**src/rtl/parameters.vh**
```
// Shared fetch-path constants: instruction width, fetch step and PC alignment.
`ifndef FETCH_PARAMETERS_VH
`define FETCH_PARAMETERS_VH

`define FETCH_INSTR_W    32
`define FETCH_PC_STEP    4
`define FETCH_ALIGN_BITS 2

`endif

```
**src/rtl/fetch_unit_pkg.sv**
```systemverilog
// Package shared by the fetch unit and its prefetch queue.
// It exposes the fetch constants as typed localparams and provides a
// parameter-legality helper.
`include "parameters.vh"

package fetch_unit_pkg;

  localparam int INSTR_W    = `FETCH_INSTR_W;
  localparam int PC_STEP    = `FETCH_PC_STEP;
  localparam int ALIGN_BITS = `FETCH_ALIGN_BITS;

  // The queue depth must be a power of two between 2 and 16 so that the
  // pointers wrap for free.
  function automatic bit depth_is_legal(input int depth);
    return (depth >= 2) && (depth <= 16) && ((depth & (depth - 1)) == 0);
  endfunction

endpackage

```
**src/rtl/fetch_queue.sv**
```systemverilog
// Prefetch queue: a circular buffer of DEPTH entries, each WIDTH bits wide.
// It supports push, pop, flush and reports its occupancy.
// A flush or reset empties the queue and returns both pointers to zero.
module fetch_queue
  import fetch_unit_pkg::*;
#(
  parameter int DEPTH = 4,
  parameter int WIDTH = 64
) (
  input  logic                     clk,
  input  logic                     i_reset,
  input  logic                     i_flush,
  input  logic                     i_push,
  input  logic [WIDTH-1:0]         i_push_data,
  input  logic                     i_pop,
  output logic [WIDTH-1:0]         o_head,
  output logic [$clog2(DEPTH):0]   o_count,
  output logic                     o_empty
);

  localparam int PTR_W = $clog2(DEPTH);
  localparam int CNT_W = PTR_W + 1;
  localparam logic [CNT_W-1:0] FULL_COUNT = CNT_W'(DEPTH);

  logic [WIDTH-1:0] mem [DEPTH];
  logic [PTR_W-1:0] wr_ptr;
  logic [PTR_W-1:0] rd_ptr;
  logic [CNT_W-1:0] count;
  logic             do_pop;
  logic             full;

  if (!depth_is_legal(DEPTH)) begin : g_bad_depth
    $error("fetch_queue: DEPTH must be a power of two from 2 to 16");
  end

  // Derive the head view and the occupancy flags from the pointers and the count.
  always_comb begin
    o_empty = (count == '0);
    full    = (count == FULL_COUNT);
    do_pop  = i_pop && !o_empty;
    o_head  = mem[rd_ptr];
    o_count = count;
  end

  // Maintain the pointers and the count; flush has the same effect as reset.
  always_ff @(posedge clk) begin
    if (i_reset || i_flush) begin
      wr_ptr <= '0;
      rd_ptr <= '0;
      count  <= '0;
    end else begin
      if (i_push) begin
        wr_ptr <= wr_ptr + 1'b1;
      end
      if (do_pop) begin
        rd_ptr <= rd_ptr + 1'b1;
      end
      case ({i_push, do_pop})
        2'b10:   count <= count + 1'b1;
        2'b01:   count <= count - 1'b1;
        default: count <= count;
      endcase
    end
  end

  // Store the payload at the tail; storage needs no reset because count gates visibility.
  always_ff @(posedge clk) begin
    if (i_push) begin
      mem[wr_ptr] <= i_push_data;
    end
  end

  // The fetch controller reserves a slot before requesting, so a push into a full queue is a bug.
  a_no_overflow: assert property (@(posedge clk) disable iff (i_reset || i_flush)
                                  !(i_push && full));

endmodule

```
**src/rtl/fetch_unit.sv**
```systemverilog
// Instruction fetch unit.
// It keeps a fetch PC and issues one ROM read per cycle whenever a queue slot
// can be reserved. Each ROM response is pushed, together with its PC, into a
// prefetch queue that the decoder drains through a valid/ready handshake.
// A redirect flushes the queue, drops any response still in flight and
// restarts fetching at the word-aligned target on the following cycle.
module fetch_unit
  import fetch_unit_pkg::*;
#(
  parameter int              XLEN     = 32,
  parameter int              DEPTH    = 4,
  parameter logic [XLEN-1:0] RESET_PC = '0
) (
  input  logic                    clk,
  input  logic                    i_reset,
  output logic [XLEN-1:0]         o_rom_pc,
  output logic                    o_rom_req,
  input  logic [31:0]             i_rom_instr,
  input  logic                    i_redirect,
  input  logic [XLEN-1:0]         i_redirect_pc,
  output logic                    o_instr_valid,
  output logic [31:0]             o_instr,
  output logic [XLEN-1:0]         o_instr_pc,
  input  logic                    i_instr_ready,
  output logic [$clog2(DEPTH):0]  o_count
);

  localparam int CNT_W   = $clog2(DEPTH) + 1;
  localparam int ENTRY_W = INSTR_W + XLEN;
  localparam logic [CNT_W:0] DEPTH_EXT = (CNT_W + 1)'(DEPTH);

  logic [XLEN-1:0]    fetch_pc;
  logic [XLEN-1:0]    req_pc;
  logic               inflight;
  logic [CNT_W-1:0]   count;
  logic [CNT_W:0]     occupancy;
  logic [XLEN-1:0]    redirect_target;
  logic               push;
  logic               pop;
  logic               q_empty;
  logic [ENTRY_W-1:0] push_entry;
  logic [ENTRY_W-1:0] head_entry;
  logic               unused_redirect_bits;

  if (RESET_PC[ALIGN_BITS-1:0] != '0) begin : g_bad_reset_pc
    $error("fetch_unit: RESET_PC must be word aligned");
  end

  // Decide whether to request this cycle; an in-flight response already owns a queue slot.
  always_comb begin
    occupancy       = {1'b0, count} + {{CNT_W{1'b0}}, inflight};
    o_rom_req       = !i_reset && !i_redirect && (occupancy < DEPTH_EXT);
    o_rom_pc        = fetch_pc;
    redirect_target = {i_redirect_pc[XLEN-1:ALIGN_BITS], {ALIGN_BITS{1'b0}}};
    unused_redirect_bits = &{1'b0, i_redirect_pc[ALIGN_BITS-1:0]};
  end

  // Route responses into the queue and present its head to the consumer.
  always_comb begin
    push          = inflight && !i_redirect && !i_reset;
    push_entry    = {i_rom_instr, req_pc};
    o_instr_valid = !q_empty;
    pop           = o_instr_valid && i_instr_ready;
    o_instr       = head_entry[ENTRY_W-1 -: INSTR_W];
    o_instr_pc    = head_entry[XLEN-1:0];
    o_count       = count;
  end

  // Advance the fetch PC per request, remember which PC is in flight, and restart on redirect.
  always_ff @(posedge clk) begin
    if (i_reset) begin
      fetch_pc <= RESET_PC;
      req_pc   <= '0;
      inflight <= 1'b0;
    end else if (i_redirect) begin
      fetch_pc <= redirect_target;
      inflight <= 1'b0;
    end else begin
      inflight <= o_rom_req;
      if (o_rom_req) begin
        req_pc   <= fetch_pc;
        fetch_pc <= fetch_pc + XLEN'(PC_STEP);
      end
    end
  end

  fetch_queue #(
    .DEPTH (DEPTH),
    .WIDTH (ENTRY_W)
  ) u_queue (
    .clk         (clk),
    .i_reset     (i_reset),
    .i_flush     (i_redirect),
    .i_push      (push),
    .i_push_data (push_entry),
    .i_pop       (pop),
    .o_head      (head_entry),
    .o_count     (count),
    .o_empty     (q_empty)
  );

endmodule

```
**config.mk**
```make
export PLATFORM = asap7
export DESIGN_NAME = fetch_unit
export DESIGN_NICKNAME = d
export VERILOG_FILES = /design/src/rtl/fetch_unit_pkg.sv /design/src/rtl/fetch_queue.sv /design/src/rtl/fetch_unit.sv
export VERILOG_INCLUDE_DIRS = /design/src /design/src/rtl
export SDC_FILE = /design/constraint.sdc
export NUM_CORES = 1
export LEC_CHECK = 0
export ABC_CLOCK_PERIOD_IN_PS = 400
export BUFFER_PORTS_ARGS = -buffer_cell BUFx2_ASAP7_75t_R
export CAP_MARGIN = 10
export CORE_MARGIN = 0.75
export CORE_UTILIZATION = 66
export CORNER = BC
export CTS_BUF_LIST = BUFx2_ASAP7_75t_R BUFx4_ASAP7_75t_R BUFx8_ASAP7_75t_R
export DETAILED_ROUTE_END_ITERATION = 6
export PLACE_DENSITY = 0.88
export SLEW_MARGIN = 40
export SYNTH_ARGS = -nofsm -noshare
export SYNTH_HDL_FRONTEND = slang
export SYNTH_SLANG_ARGS = --single-unit
```
**constraint.sdc**
```tcl
# times in ps, capacitances in fF
create_clock -name clk -period 400 [get_ports clk]
set_input_delay 60 -clock clk [delete_from_list [all_inputs] [get_ports clk]]
set_output_delay 60 -clock clk [all_outputs]
set_load 0.5 [all_outputs]
```
# Yosys cells after proc, flatten, opt, wreduce, memory -nomap -nowiden
# Memories as Yosys holds them, arrays and structs flattened. A register that Yosys moved wholly into a read port is not among the register bits.
# Index checks and enable logic that the tools add are counted.
# op_classes
muxes	7
addsub	6
n_reduce_logical	15
order_cmp	1
eq_ne	2
bitwise	1
# op_table
op	count
$mux 32	2
$add 32x3->32 const B	1
$logic_and 1x1->1	6
$pmux 3 s2	1
$add 2x1->2 const B	2
$add 3x1->4	1
$lt 4x3->1 const B	1
$mux 2	2
$reduce_bool 2->1	2
$add 3x1->3 const B	1
$logic_not 1->1	3
$logic_not 3->1	1
$sub 3x1->3 const B	1
$eq 2x1->1 const B	1
$eq 2x2->1 const B	1
$mux 1	2
$reduce_and 2->1	1
$reduce_or 2->1	1
$logic_or 1x1->1	1
$not 1->1	1
# totals
reg_bits	72
in_bits	68
out_inout_bits	101
memories	1
wordCells	40
ram_bits	256
# memory_table
memory	words	width	rd	rd_clocked_by_memory_dff	write_ports	line_no	rtl
u_queue.mem	4	64	1	1	1	fetch_queue.sv:25	logic [WIDTH-1:0] mem [DEPTH];

# Depth between registers and ports, before layout
# Gate-level depths: netlist of the first run.
# logic_depth
ltp_word	6
ltp_mapped	9
mapped_depth_nobuf	6

# By module
# Synthesis of the first run repeated with hierarchy kept, for this count alone.
# unflattened
hier_cells	1763
hier_area_um2	223.380
# modules_own_cells
mod	seq_area_each_um2	instances	cells_per_inst	area_per_inst_um2
fetch_queue	77.274	1	1367	175.631
fetch_unit	17.788	1	396	47.750

# Worst setup path after synthesis of the first run
# Ideal clock, no wire load.
# synth_timing
kind	input to output
startpoint	input i_redirect
endpoint	output o_rom_req
path_slack_ps	157.2
required_time_ps	340.0
cell_stages	6
n_path_buf	3
t_arrival_ps	182.8
path_cell_list	BUFx3 > OR2x2 > OR3x2 > INVx3 > BUFx3 > BUFx3
# synth_via
elab_chain_cells	3
# synth_lines
item	line_no	rtl
start: declaration	fetch_unit.sv:19	input logic i_redirect,
$logic_not 1->1	fetch_unit.sv:52	o_rom_req = !i_reset && !i_redirect && (occupancy < DEPTH_EXT);
$logic_and 1x1->1 (2 in a row)	fetch_unit.sv:52	
end: declaration	fetch_unit.sv:17	output logic o_rom_req,
# Every way passes these cells.

# Worst setup path after layout of the first run
# layout_timing
startpoint	register u_queue.count[0], in the netlist u_queue.o_count[0]
endpoint	output o_rom_req
# layout_via
elab_chain_cells	3
# layout_lines
item	line_no	rtl
start: declaration	fetch_queue.sv:28	logic [CNT_W-1:0] count;
start signal: assignment	fetch_queue.sv:59	2'b10: count <= count + 1'b1;
start signal: assignment	fetch_queue.sv:60	2'b01: count <= count - 1'b1;
start signal: assignment	fetch_queue.sv:61	default: count <= count;
$add 3x1->4	fetch_unit.sv:51	occupancy = {1'b0, count} + {{CNT_W{1'b0}}, inflight};
$lt 4x3->1	fetch_unit.sv:52	
$logic_and 1x1->1	fetch_unit.sv:52	
# Every way passes these cells.

==> impl_metrics.toml, run 1 <==
[power_and_ir_drop]
pwr-share-seq_pct = 50.4
p_switching_uw = 660
swShare_pct = 23.6
peakVddDrop_uv = 3060
internal_power_uw = 2140
clockPowerShare_pct = 32.9
total_power_uw = 2800
p_comb_share_pct = 16.7
power_leakage_uw = 0.150
power.density_nw_per_um2 = 12100

[layout]
diodes = 0
area_delta_synth_final_pct = 7.84
nets = 1883
fin_area_um2 = 232
drive_above_1_share_pct = 30.1
final_cells = 1971

[clock_tree]
cts_resized = 0
cts_max_level = 2
numCtsBuffers = 36
path_clk_slew_ps = 12
post-cts-setup-buffer-count = 0
root_buffer = "BUFx4"
postCtsHoldBufs = 0
clockBufferDepth = 3
clkSinkCount = 318
insertion_delay_ps = 69
tritoncts = "built"

[logic_synthesis]
ys_warn_count = 1
synth_comb_area_leader = "compound AO/OA/AOI/OAI gates"
yosysTopAreaCellShare_pct = 43.2
synthTopCellsByCount = "318 x DFFHQNx1, 273 x AO21x1, 191 x INVx1"
async_reset_ff_share_pct = 0
synth_cells = 1728
synth.area.top_cells = "DFFHQNx1 43%, AO21x1 11%, NAND2x1 7.3%, OA21x2 6.6%, NOR2x1 6.2%"
synth_area_leader_cell = "DFFHQNx1"
synth_xor_area_share_pct = 0.774
synthSimpleGateAreaFrac_pct = 21.4
synthesis.area_um2 = 215
synth-adder-area-share_pct = 0
synth_seq_cells = 318
yosysUniqueCellTypes = 39
synth_flop_cell = "DFFHQNx1"
yosysSeqAreaShare_pct = 43.2
synth-compound-area-share_pct = 25.7
syn_avg_cell_area_um2 = 0.124
synth_most_common_cell = "DFFHQNx1"

[sta]
fin_setup_tns_ps = 0
slew_headroom_pct = 52.7
period_needed_ps = 381
max_freq_mhz = 2630
report.final.slew_viol_count = 0
post-route-period-util_pct = 95.2
finalHoldViolations = 0
fin_skew_ps = 4.35
setup_viol = 0
worst_slew_pin_slew_ps = 151
whs_ps = 3.59
grt_setup_unrepaired = "false"

[place]
gp_congestion = 0.544
post_dp_cell_area_um2 = 223
dp_hpwl_mm = 2.54
dp_cells = 1907
port_buffers = 162

[global_routing]
grt_pass1_wl_mm = 6.38
grt_pass1_vias = 13711
grtUsageTotal_pct = 12.3
overflow = 0
grt_max_degree = 81

[worst_setup_path]
endpoint = "o_rom_req"
r2r_slack_ps = 86
crit_path_max_fanout = 66
r2r_end = "req_pc[10]"
critPathKind = "register to output port"
reg2regPathDepth = 6
startpoint_type = "register"
endpoint_kind = "output port"
cp.required_ps = 340
worstPathArrival_ps = 321
cp-startpoint = "u_queue.o_count[0]"
r2r_start = "u_queue.o_count[0]"

[run_status]
status = "finished clean"

[die]
core_area_um2 = 320
start_util_pct = 67.0
die_y_um = 19.5
placementRows = 66
dieArea_um2 = 382
dieWidth_um = 19.5
io_pins = 169

[hold_path]
hp-class = "input pin to register"

[routing]
drc = 0
dr.first_iter.drc_count = 415
ant_nets = 0
num_vias = 14877
routed_wl_mm = 3.94
dr.pass1.iters = 4
routedWlPerCell_um = 2.00
viasPerCell = 7.55

[flow_run]
drv_cap = 0
per-stage QoR:
stage                     util [%]  worst slack (ps)
after detailed placement      69.5              79.5
after floorplan                  -               157
after global placement        69.5              82.3
final                         72.3              19.3
after global routing          72.3              6.36
after CTS                     72.2              18.8
state kept, by name, summed over array words and instances, names as in the netlist, named ones only:
name and count:
o_rom_pc 30, u_queue.o_count 3, u_queue.mem 248, inflight 1, req_pc 30, u_queue.rd_ptr 2, u_queue.wr_ptr 2
per-layer routing:
layer | GRT usage, % | vias to the layer above | wire length, um
M1 | - | 5882 | -
M2 | 30.1 | 7857 | 1470
M3 | 24.1 | 1005 | 1840
M4 | 3.35 | 133 | 516
M5 | 2.50 | 0 | 116
M6 | 0 | 0 | 0
M7 | 0 | - | 0
critical path, cell delays in order (launching register included):
cell	delay (ps)
DFFHQNx1	65
NOR3x1	25
OR3x2	59
INVx3	69
BUFx2	28
kinds of logic after synthesis:
| family | count (synthesis) |
|---|---|
| other | 1 |
| DFF | 318 |
| and+or+nand+nor | 513 |
| xor gates and xnor gates | 10 |
| buffers and inverters | 332 |
| AOI/OAI and AO/OA | 554 |
power groups by stage:
stage / combinational, uW / clock [uW] / sequential, uW
after detailed placement: 468 / 0 / 1440
after global placement: 462 / 0 / 1440
after floorplan: 358 / 0 / 1430
after global routing: 493 / 958 / 1410
final: 468 / 920 / 1410
after CTS: 470 / 922 / 1410
worst min path at each step:
stage,end,cells past startpoint,from
2_1_floorplan,u_queue.mem[1][23],1,u_queue.mem[1][23]
3_3_place_gp,u_queue.mem[1][9],1,u_queue.mem[1][9]
3_5_place_dp,u_queue.mem[1][3],1,u_queue.mem[1][3]
4_1_cts,o_rom_pc[17],3,i_redirect_pc[17]
5_1_grt,o_rom_pc[17],3,i_redirect_pc[17]
6_report,o_rom_pc[17],3,i_redirect_pc[17]
area by class of cell:
class	count	area, um^2
clock buffers	59	8.33
tie cells	4	0.175
well taps	132	3.85
inverters	192	8.43
flip-flops and latches	318	92.8
clock inverters	3	0.190
fillers	1581	88.9
repair buffers	186	15.1
multi-input cells	1077	103
layout by cell type, fill, tap and decap left out, types with 19 or more instances in the layout:
cell type and n:
DFFHQNx1 317, AO21x1 273, INVx1 191, NAND2x1 179, BUFx2 178, NOR2x1 151
OA21x2 138, OA211x2 90, AND2x2 50, AND3x1 48, OR3x1 46, BUFx8 38
AOI21x1 20, AO32x1 19
(Power assumes the default switching activity.)
==> inputs of run 2 (changes only) <==
--- a/config.mk
+++ b/config.mk
@@ -7,13 +7,14 @@
 export NUM_CORES = 1
 export LEC_CHECK = 0
-export ABC_CLOCK_PERIOD_IN_PS = 400
+export ABC_CLOCK_PERIOD_IN_PS = 420
 export BUFFER_PORTS_ARGS = -buffer_cell BUFx2_ASAP7_75t_R
 export CAP_MARGIN = 10
 export CORE_MARGIN = 0.75
-export CORE_UTILIZATION = 66
+export CORE_UTILIZATION = 61
 export CORNER = BC
 export CTS_BUF_LIST = BUFx2_ASAP7_75t_R BUFx4_ASAP7_75t_R BUFx8_ASAP7_75t_R
 export DETAILED_ROUTE_END_ITERATION = 6
-export PLACE_DENSITY = 0.88
+export GPL_TIMING_DRIVEN = 0
+export PLACE_DENSITY = 0.83
 export SLEW_MARGIN = 40
 export SYNTH_ARGS = -nofsm -noshare
==> constraint.sdc (replaced) <==
# times in ps, capacitances in fF
create_clock -name clk -period 420 [get_ports clk]
set_input_delay 63 -clock clk [delete_from_list [all_inputs] [get_ports clk]]
set_output_delay 63 -clock clk [all_outputs]
set_load 10 [all_outputs]
==> run 2 against run 1 <==
  * Register-to-register slack better by 110 ps
  * Via count increased by 6.3%
  * Count of clock-buffer cells in the layout down 2
  * Utilization shrank 3.7 points
  * Sequential power shrank 5%
  * Clock skew up 1.4 ps
  * First-iteration DRC count decreased by 24%
  * Die area increased by 7.6%
  * Combinational power grew 44%
  * Critical endpoint unchanged
  * Largest cell class unchanged
==> impl_metrics.toml, run 2 (same netlist as run 1, synthesis figures left out) <==
[place]
post_dp_cell_area_um2 = 231
pre_cts_slack_ps = 128
gp_congestion = 0.569
dp_hpwl_mm = 3.37
port_buffers = 161

[layout]
largest_reg_flops = 248
area_delta_synth_final_pct = 11.4
layout_commonest_cell = "DFFHQNx1"
fin_area_um2 = 239
drive_above_1_share_pct = 34.2
nets = 1999
top_register = "u_queue.mem"
layout_common_cells = "318 x DFFHQNx1, 289 x BUFx2, 273 x AO21x1, 191 x INVx1, 179 x NAND2x1"
diodes = 0

[die]
start_util_pct = 61.5
dieWidth_um = 20.3
die_y_um = 20.3
io_pins = 169
core_area_um2 = 349
dieArea_um2 = 411
placementRows = 69

[sta]
max_freq_mhz = 2910
slew_headroom_pct = 82.7
whs_ps = 6.25
fin_ws_ps = 76.4
grt_setup_unrepaired = "false"
fin_setup_tns_ps = 0
report.final.slew_viol_count = 0
setup_viol = 0
period_needed_ps = 344
fin_skew_ps = 5.79
worst_slew_pin_slew_ps = 55.5
finalHoldViolations = 0
post-route-period-util_pct = 81.8

[clock_tree]
path_clk_slew_ps = 12
postCtsHoldBufs = 0
clockBufferDepth = 3
insertion_delay_ps = 72
post-cts-setup-buffer-count = 0
tritoncts = "built"
cts_resized = 0
numCtsBuffers = 37
root_buffer = "BUFx4"
clkSinkCount = 318
cts_max_level = 2

[worst_setup_path]
endpoint_kind = "output port"
startpoint_type = "register"
worstPathArrival_ps = 281
cp.required_ps = 357
reg2regPathDepth = 7
critPathKind = "register to output port"
crit_path_max_fanout = 10

[routing]
routed_wl_mm = 4.57
drc = 0
num_vias = 15813
dr.pass1.iters = 4
dr.first_iter.drc_count = 317
viasPerCell = 7.54
routedWlPerCell_um = 2.18
ant_nets = 0

[global_routing]
grtUsageTotal_pct = 13.3
grt_max_degree = 13
overflow = 0
grt_pass1_vias = 14515
grt_pass1_wl_mm = 7.17

[run_status]
status = "finished clean"

[power_and_ir_drop]
peakVddDrop_uv = 3240
power.density_nw_per_um2 = 12100
power_leakage_uw = 0.157

[flow_run]
drv_cap = 0

[hold_path]
hp-class = "input pin to register"
whs_path_depth = 3
## run 2: through the flow
step,power (uW),cells,util (%)
after floorplan,1920,1731,-
after global placement,2040,2030,66.1
after detailed placement,2040,2030,66.1
after CTS,2900,2096,68.6
after global routing,2960,2096,68.6
final,2900,2096,68.6
## run 2: power breakdown
part	internal [uW]	switching [uW]
Sequential	1280	62.3
Clock	478	409
Combinational	283	390
Total	2040	861
## run 2: path summary, 6_finish.rpt
kind | slack, ps | endpoint | startpoint
max | 76 | o_rom_req | u_queue.o_count[0]
min | 6 | o_rom_pc[17] | i_redirect_pc[17]
max reg2reg | 198 | o_rom_pc[19] | o_rom_pc[3]
min reg2reg | 38 | u_queue.mem[1][23] | u_queue.mem[1][23]
## run 2: layout make-up
cell class | instances | area (um^2)
Fill cell | 1786 | 110
Multi-Input combinational cell | 1077 | 103
Sequential cell | 318 | 92.7
Timing Repair Buffer | 161 | 11.7
Buffer | 140 | 10.8
Inverter | 192 | 8.43
Clock buffer | 57 | 8.08
Tap cell | 138 | 4.02
Clock inverter | 9 | 0.598
Tie cell | 4 | 0.175
## run 2: metal layers
metal / vias to the layer above / track usage [%] / wire length, um / part of all wire (%)
M2: 8376 / 33.0 / 1750 / 38
M6: 0 / 0 / 0 / 0
M1: 6115 / - / - / -
M7: - / 0 / 0 / 0
M5: 0 / 2.38 / 116 / 2.5
M4: 124 / 3.40 / 580 / 13
M3: 1198 / 26.2 / 2130 / 47
## run 2: worst max-delay path, stage by stage, from the launching register on
cell,delay (ps)
DFFHQNx1,35
BUFx2,26
NOR3x1,19
OR3x2,36
INVx3,11
BUFx3,23
BUFx3,24
BUFx2,30
==> inputs of run 3 (changes only) <==
Settings changed: ABC_CLOCK_PERIOD_IN_PS 420 to 347.
Clock period 420 ps to 347 ps, I/O delays scaled along.
==> run 3 against run 2 <==
  * First-iteration DRC count up 8.5%
  * Count of clock-buffer cells in the layout unchanged
  * Global-route usage up 0.068 points
  * Highest routed layer unchanged
  * Non-clock buffer count grew 36
  * Critical endpoint unchanged
  * Largest cell class unchanged
==> impl_metrics.toml, run 3 (same netlist as run 1, synthesis figures left out) <==
[worst_setup_path]
crit_slowest_cell = "OR3x2"
r2r_start = "o_rom_pc[3]"
startpoint_type = "register"
critPathMaxStageDelay_ps = 36
crit_path_max_fanout = 10
endpoint_kind = "output port"
cp.required_ps = 295
cp-startpoint = "u_queue.o_count[0]"
worstPathCellList = "BUFx2, NOR3x1, OR3x2, INVx3, BUFx3, BUFx3, BUFx2"
critPathKind = "register to output port"
worstPathArrival_ps = 282

[sta]
worst_slew_pin_slew_ps = 55.5
period_needed_ps = 334
grt_setup_unrepaired = "false"
max_freq_mhz = 2990
finalHoldViolations = 0
setup_viol = 0
fin_skew_ps = 5.83
post-route-period-util_pct = 96.2
fin_setup_tns_ps = 0
report.final.slew_viol_count = 0
slew_headroom_pct = 82.7

[die]
die_y_um = 20.3
core_area_um2 = 349
dieWidth_um = 20.3
start_util_pct = 61.5
dieArea_um2 = 411
placementRows = 69
io_pins = 169

[clock_tree]
cts_resized = 0
path_clk_slew_ps = 13
insertion_delay_ps = 72
root_buffer = "BUFx4"
numCtsBuffers = 37
post-cts-setup-buffer-count = 0
clkSinkCount = 318
tritoncts = "built"
clockBufferDepth = 3
cts_max_level = 2

[place]
port_buffers = 161
gp_congestion = 0.569
dp_hpwl_mm = 3.37

[flow_run]
drv_cap = 0

[global_routing]
grt_pass1_wl_mm = 7.22
grtUsageTotal_pct = 13.4
grt_max_degree = 13
grt_pass1_vias = 14660
overflow = 0

[layout]
area_delta_synth_final_pct = 12.7
largest_reg_flops = 248
drive_above_1_share_pct = 35.4
top_register = "u_queue.mem"
layout_common_cells = "325 x BUFx2, 318 x DFFHQNx1, 273 x AO21x1, 191 x INVx1, 179 x NAND2x1"
layout_commonest_cell = "BUFx2"
final_util_pct = 69.3
nets = 2035
diodes = 0

[power_and_ir_drop]
power.density_nw_per_um2 = 14500
peakVddDrop_uv = 3940
power_leakage_uw = 0.158

[routing]
dr.pass1.iters = 4
dr.first_iter.drc_count = 344
drc = 0
routed_wl_mm = 4.61
routedWlPerCell_um = 2.16
num_vias = 15996
ant_nets = 0
viasPerCell = 7.50

[hold_path]
hp-class = "input pin to register"
holdCritStartpoint = "i_redirect_pc[28]"

[run_status]
status = "finished clean"
## run 3: cell types whose count changed in the layout (fill, tap and decap cells not counted)
cell / previous run / this run
BUFx2: 289 / 325
## run 3: stage by stage
step                area, um^2  hold WS (ps)  instances  power [uW]  setup slack [ps]
global route               242          2.26       2132        3590              2.99
CTS                        242          3.45       2132        3520              12.9
detailed placement         231          37.8       2030        2470              77.0
global placement           231          37.5       2030        2470              77.3
finish                     242          5.56       2132        3520              13.0
floorplan                  215          36.6       1731        2320               104
## run 3: layer usage
layer	global-route usage, %	vias to the layer above	wire [um]
M7	0	-	0
M6	0	0	0
M5	2.30	0	112
M4	3.35	145	589
M3	26.4	1194	2170
M2	33.2	8470	1740
M1	-	6187	-
## run 3: layout make-up
| class | count | area (um^2) |
|---|---|---|
| sequential | 318 | 92.7 |
| fill | 1770 | 107 |
| inverter | 192 | 8.43 |
| timing repair buffer | 197 | 14.4 |
| tap | 138 | 4.02 |
| tie | 4 | 0.175 |
| clock inverter | 9 | 0.598 |
| buffer | 140 | 10.8 |
| clock buffer | 57 | 8.08 |
| multi-input combinational | 1077 | 103 |
## run 3: path summary, 6_finish.rpt
kind                                          end  slack (ps)  cells past startpoint
worst max register to register       o_rom_pc[19]         124                      7
worst max-delay path                    o_rom_req          13                      7
worst min-delay path                 o_rom_pc[28]           6                      3
worst min register to register  u_queue.mem[1][3]          38                      1
## run 3: timing repair
action / in CTS / in global routing
endpoints found under the hold margin: 100 / 0
hold buffers: 36 / 0
setup endpoints to repair: 0 / 0
## run 3: worst max-delay path: cells and delay by family, from the launching register on
family | cells | cell delay [ps]
simple gates | 2 | 55
flops | 1 | 35
buf+inv | 5 | 115
## run 3: report_power, final
part	switching (uW)	internal, uW	leakage (uW)
clock	494	578	0.00704
sequential	75.4	1540	0.0474
combinational	474	349	0.104
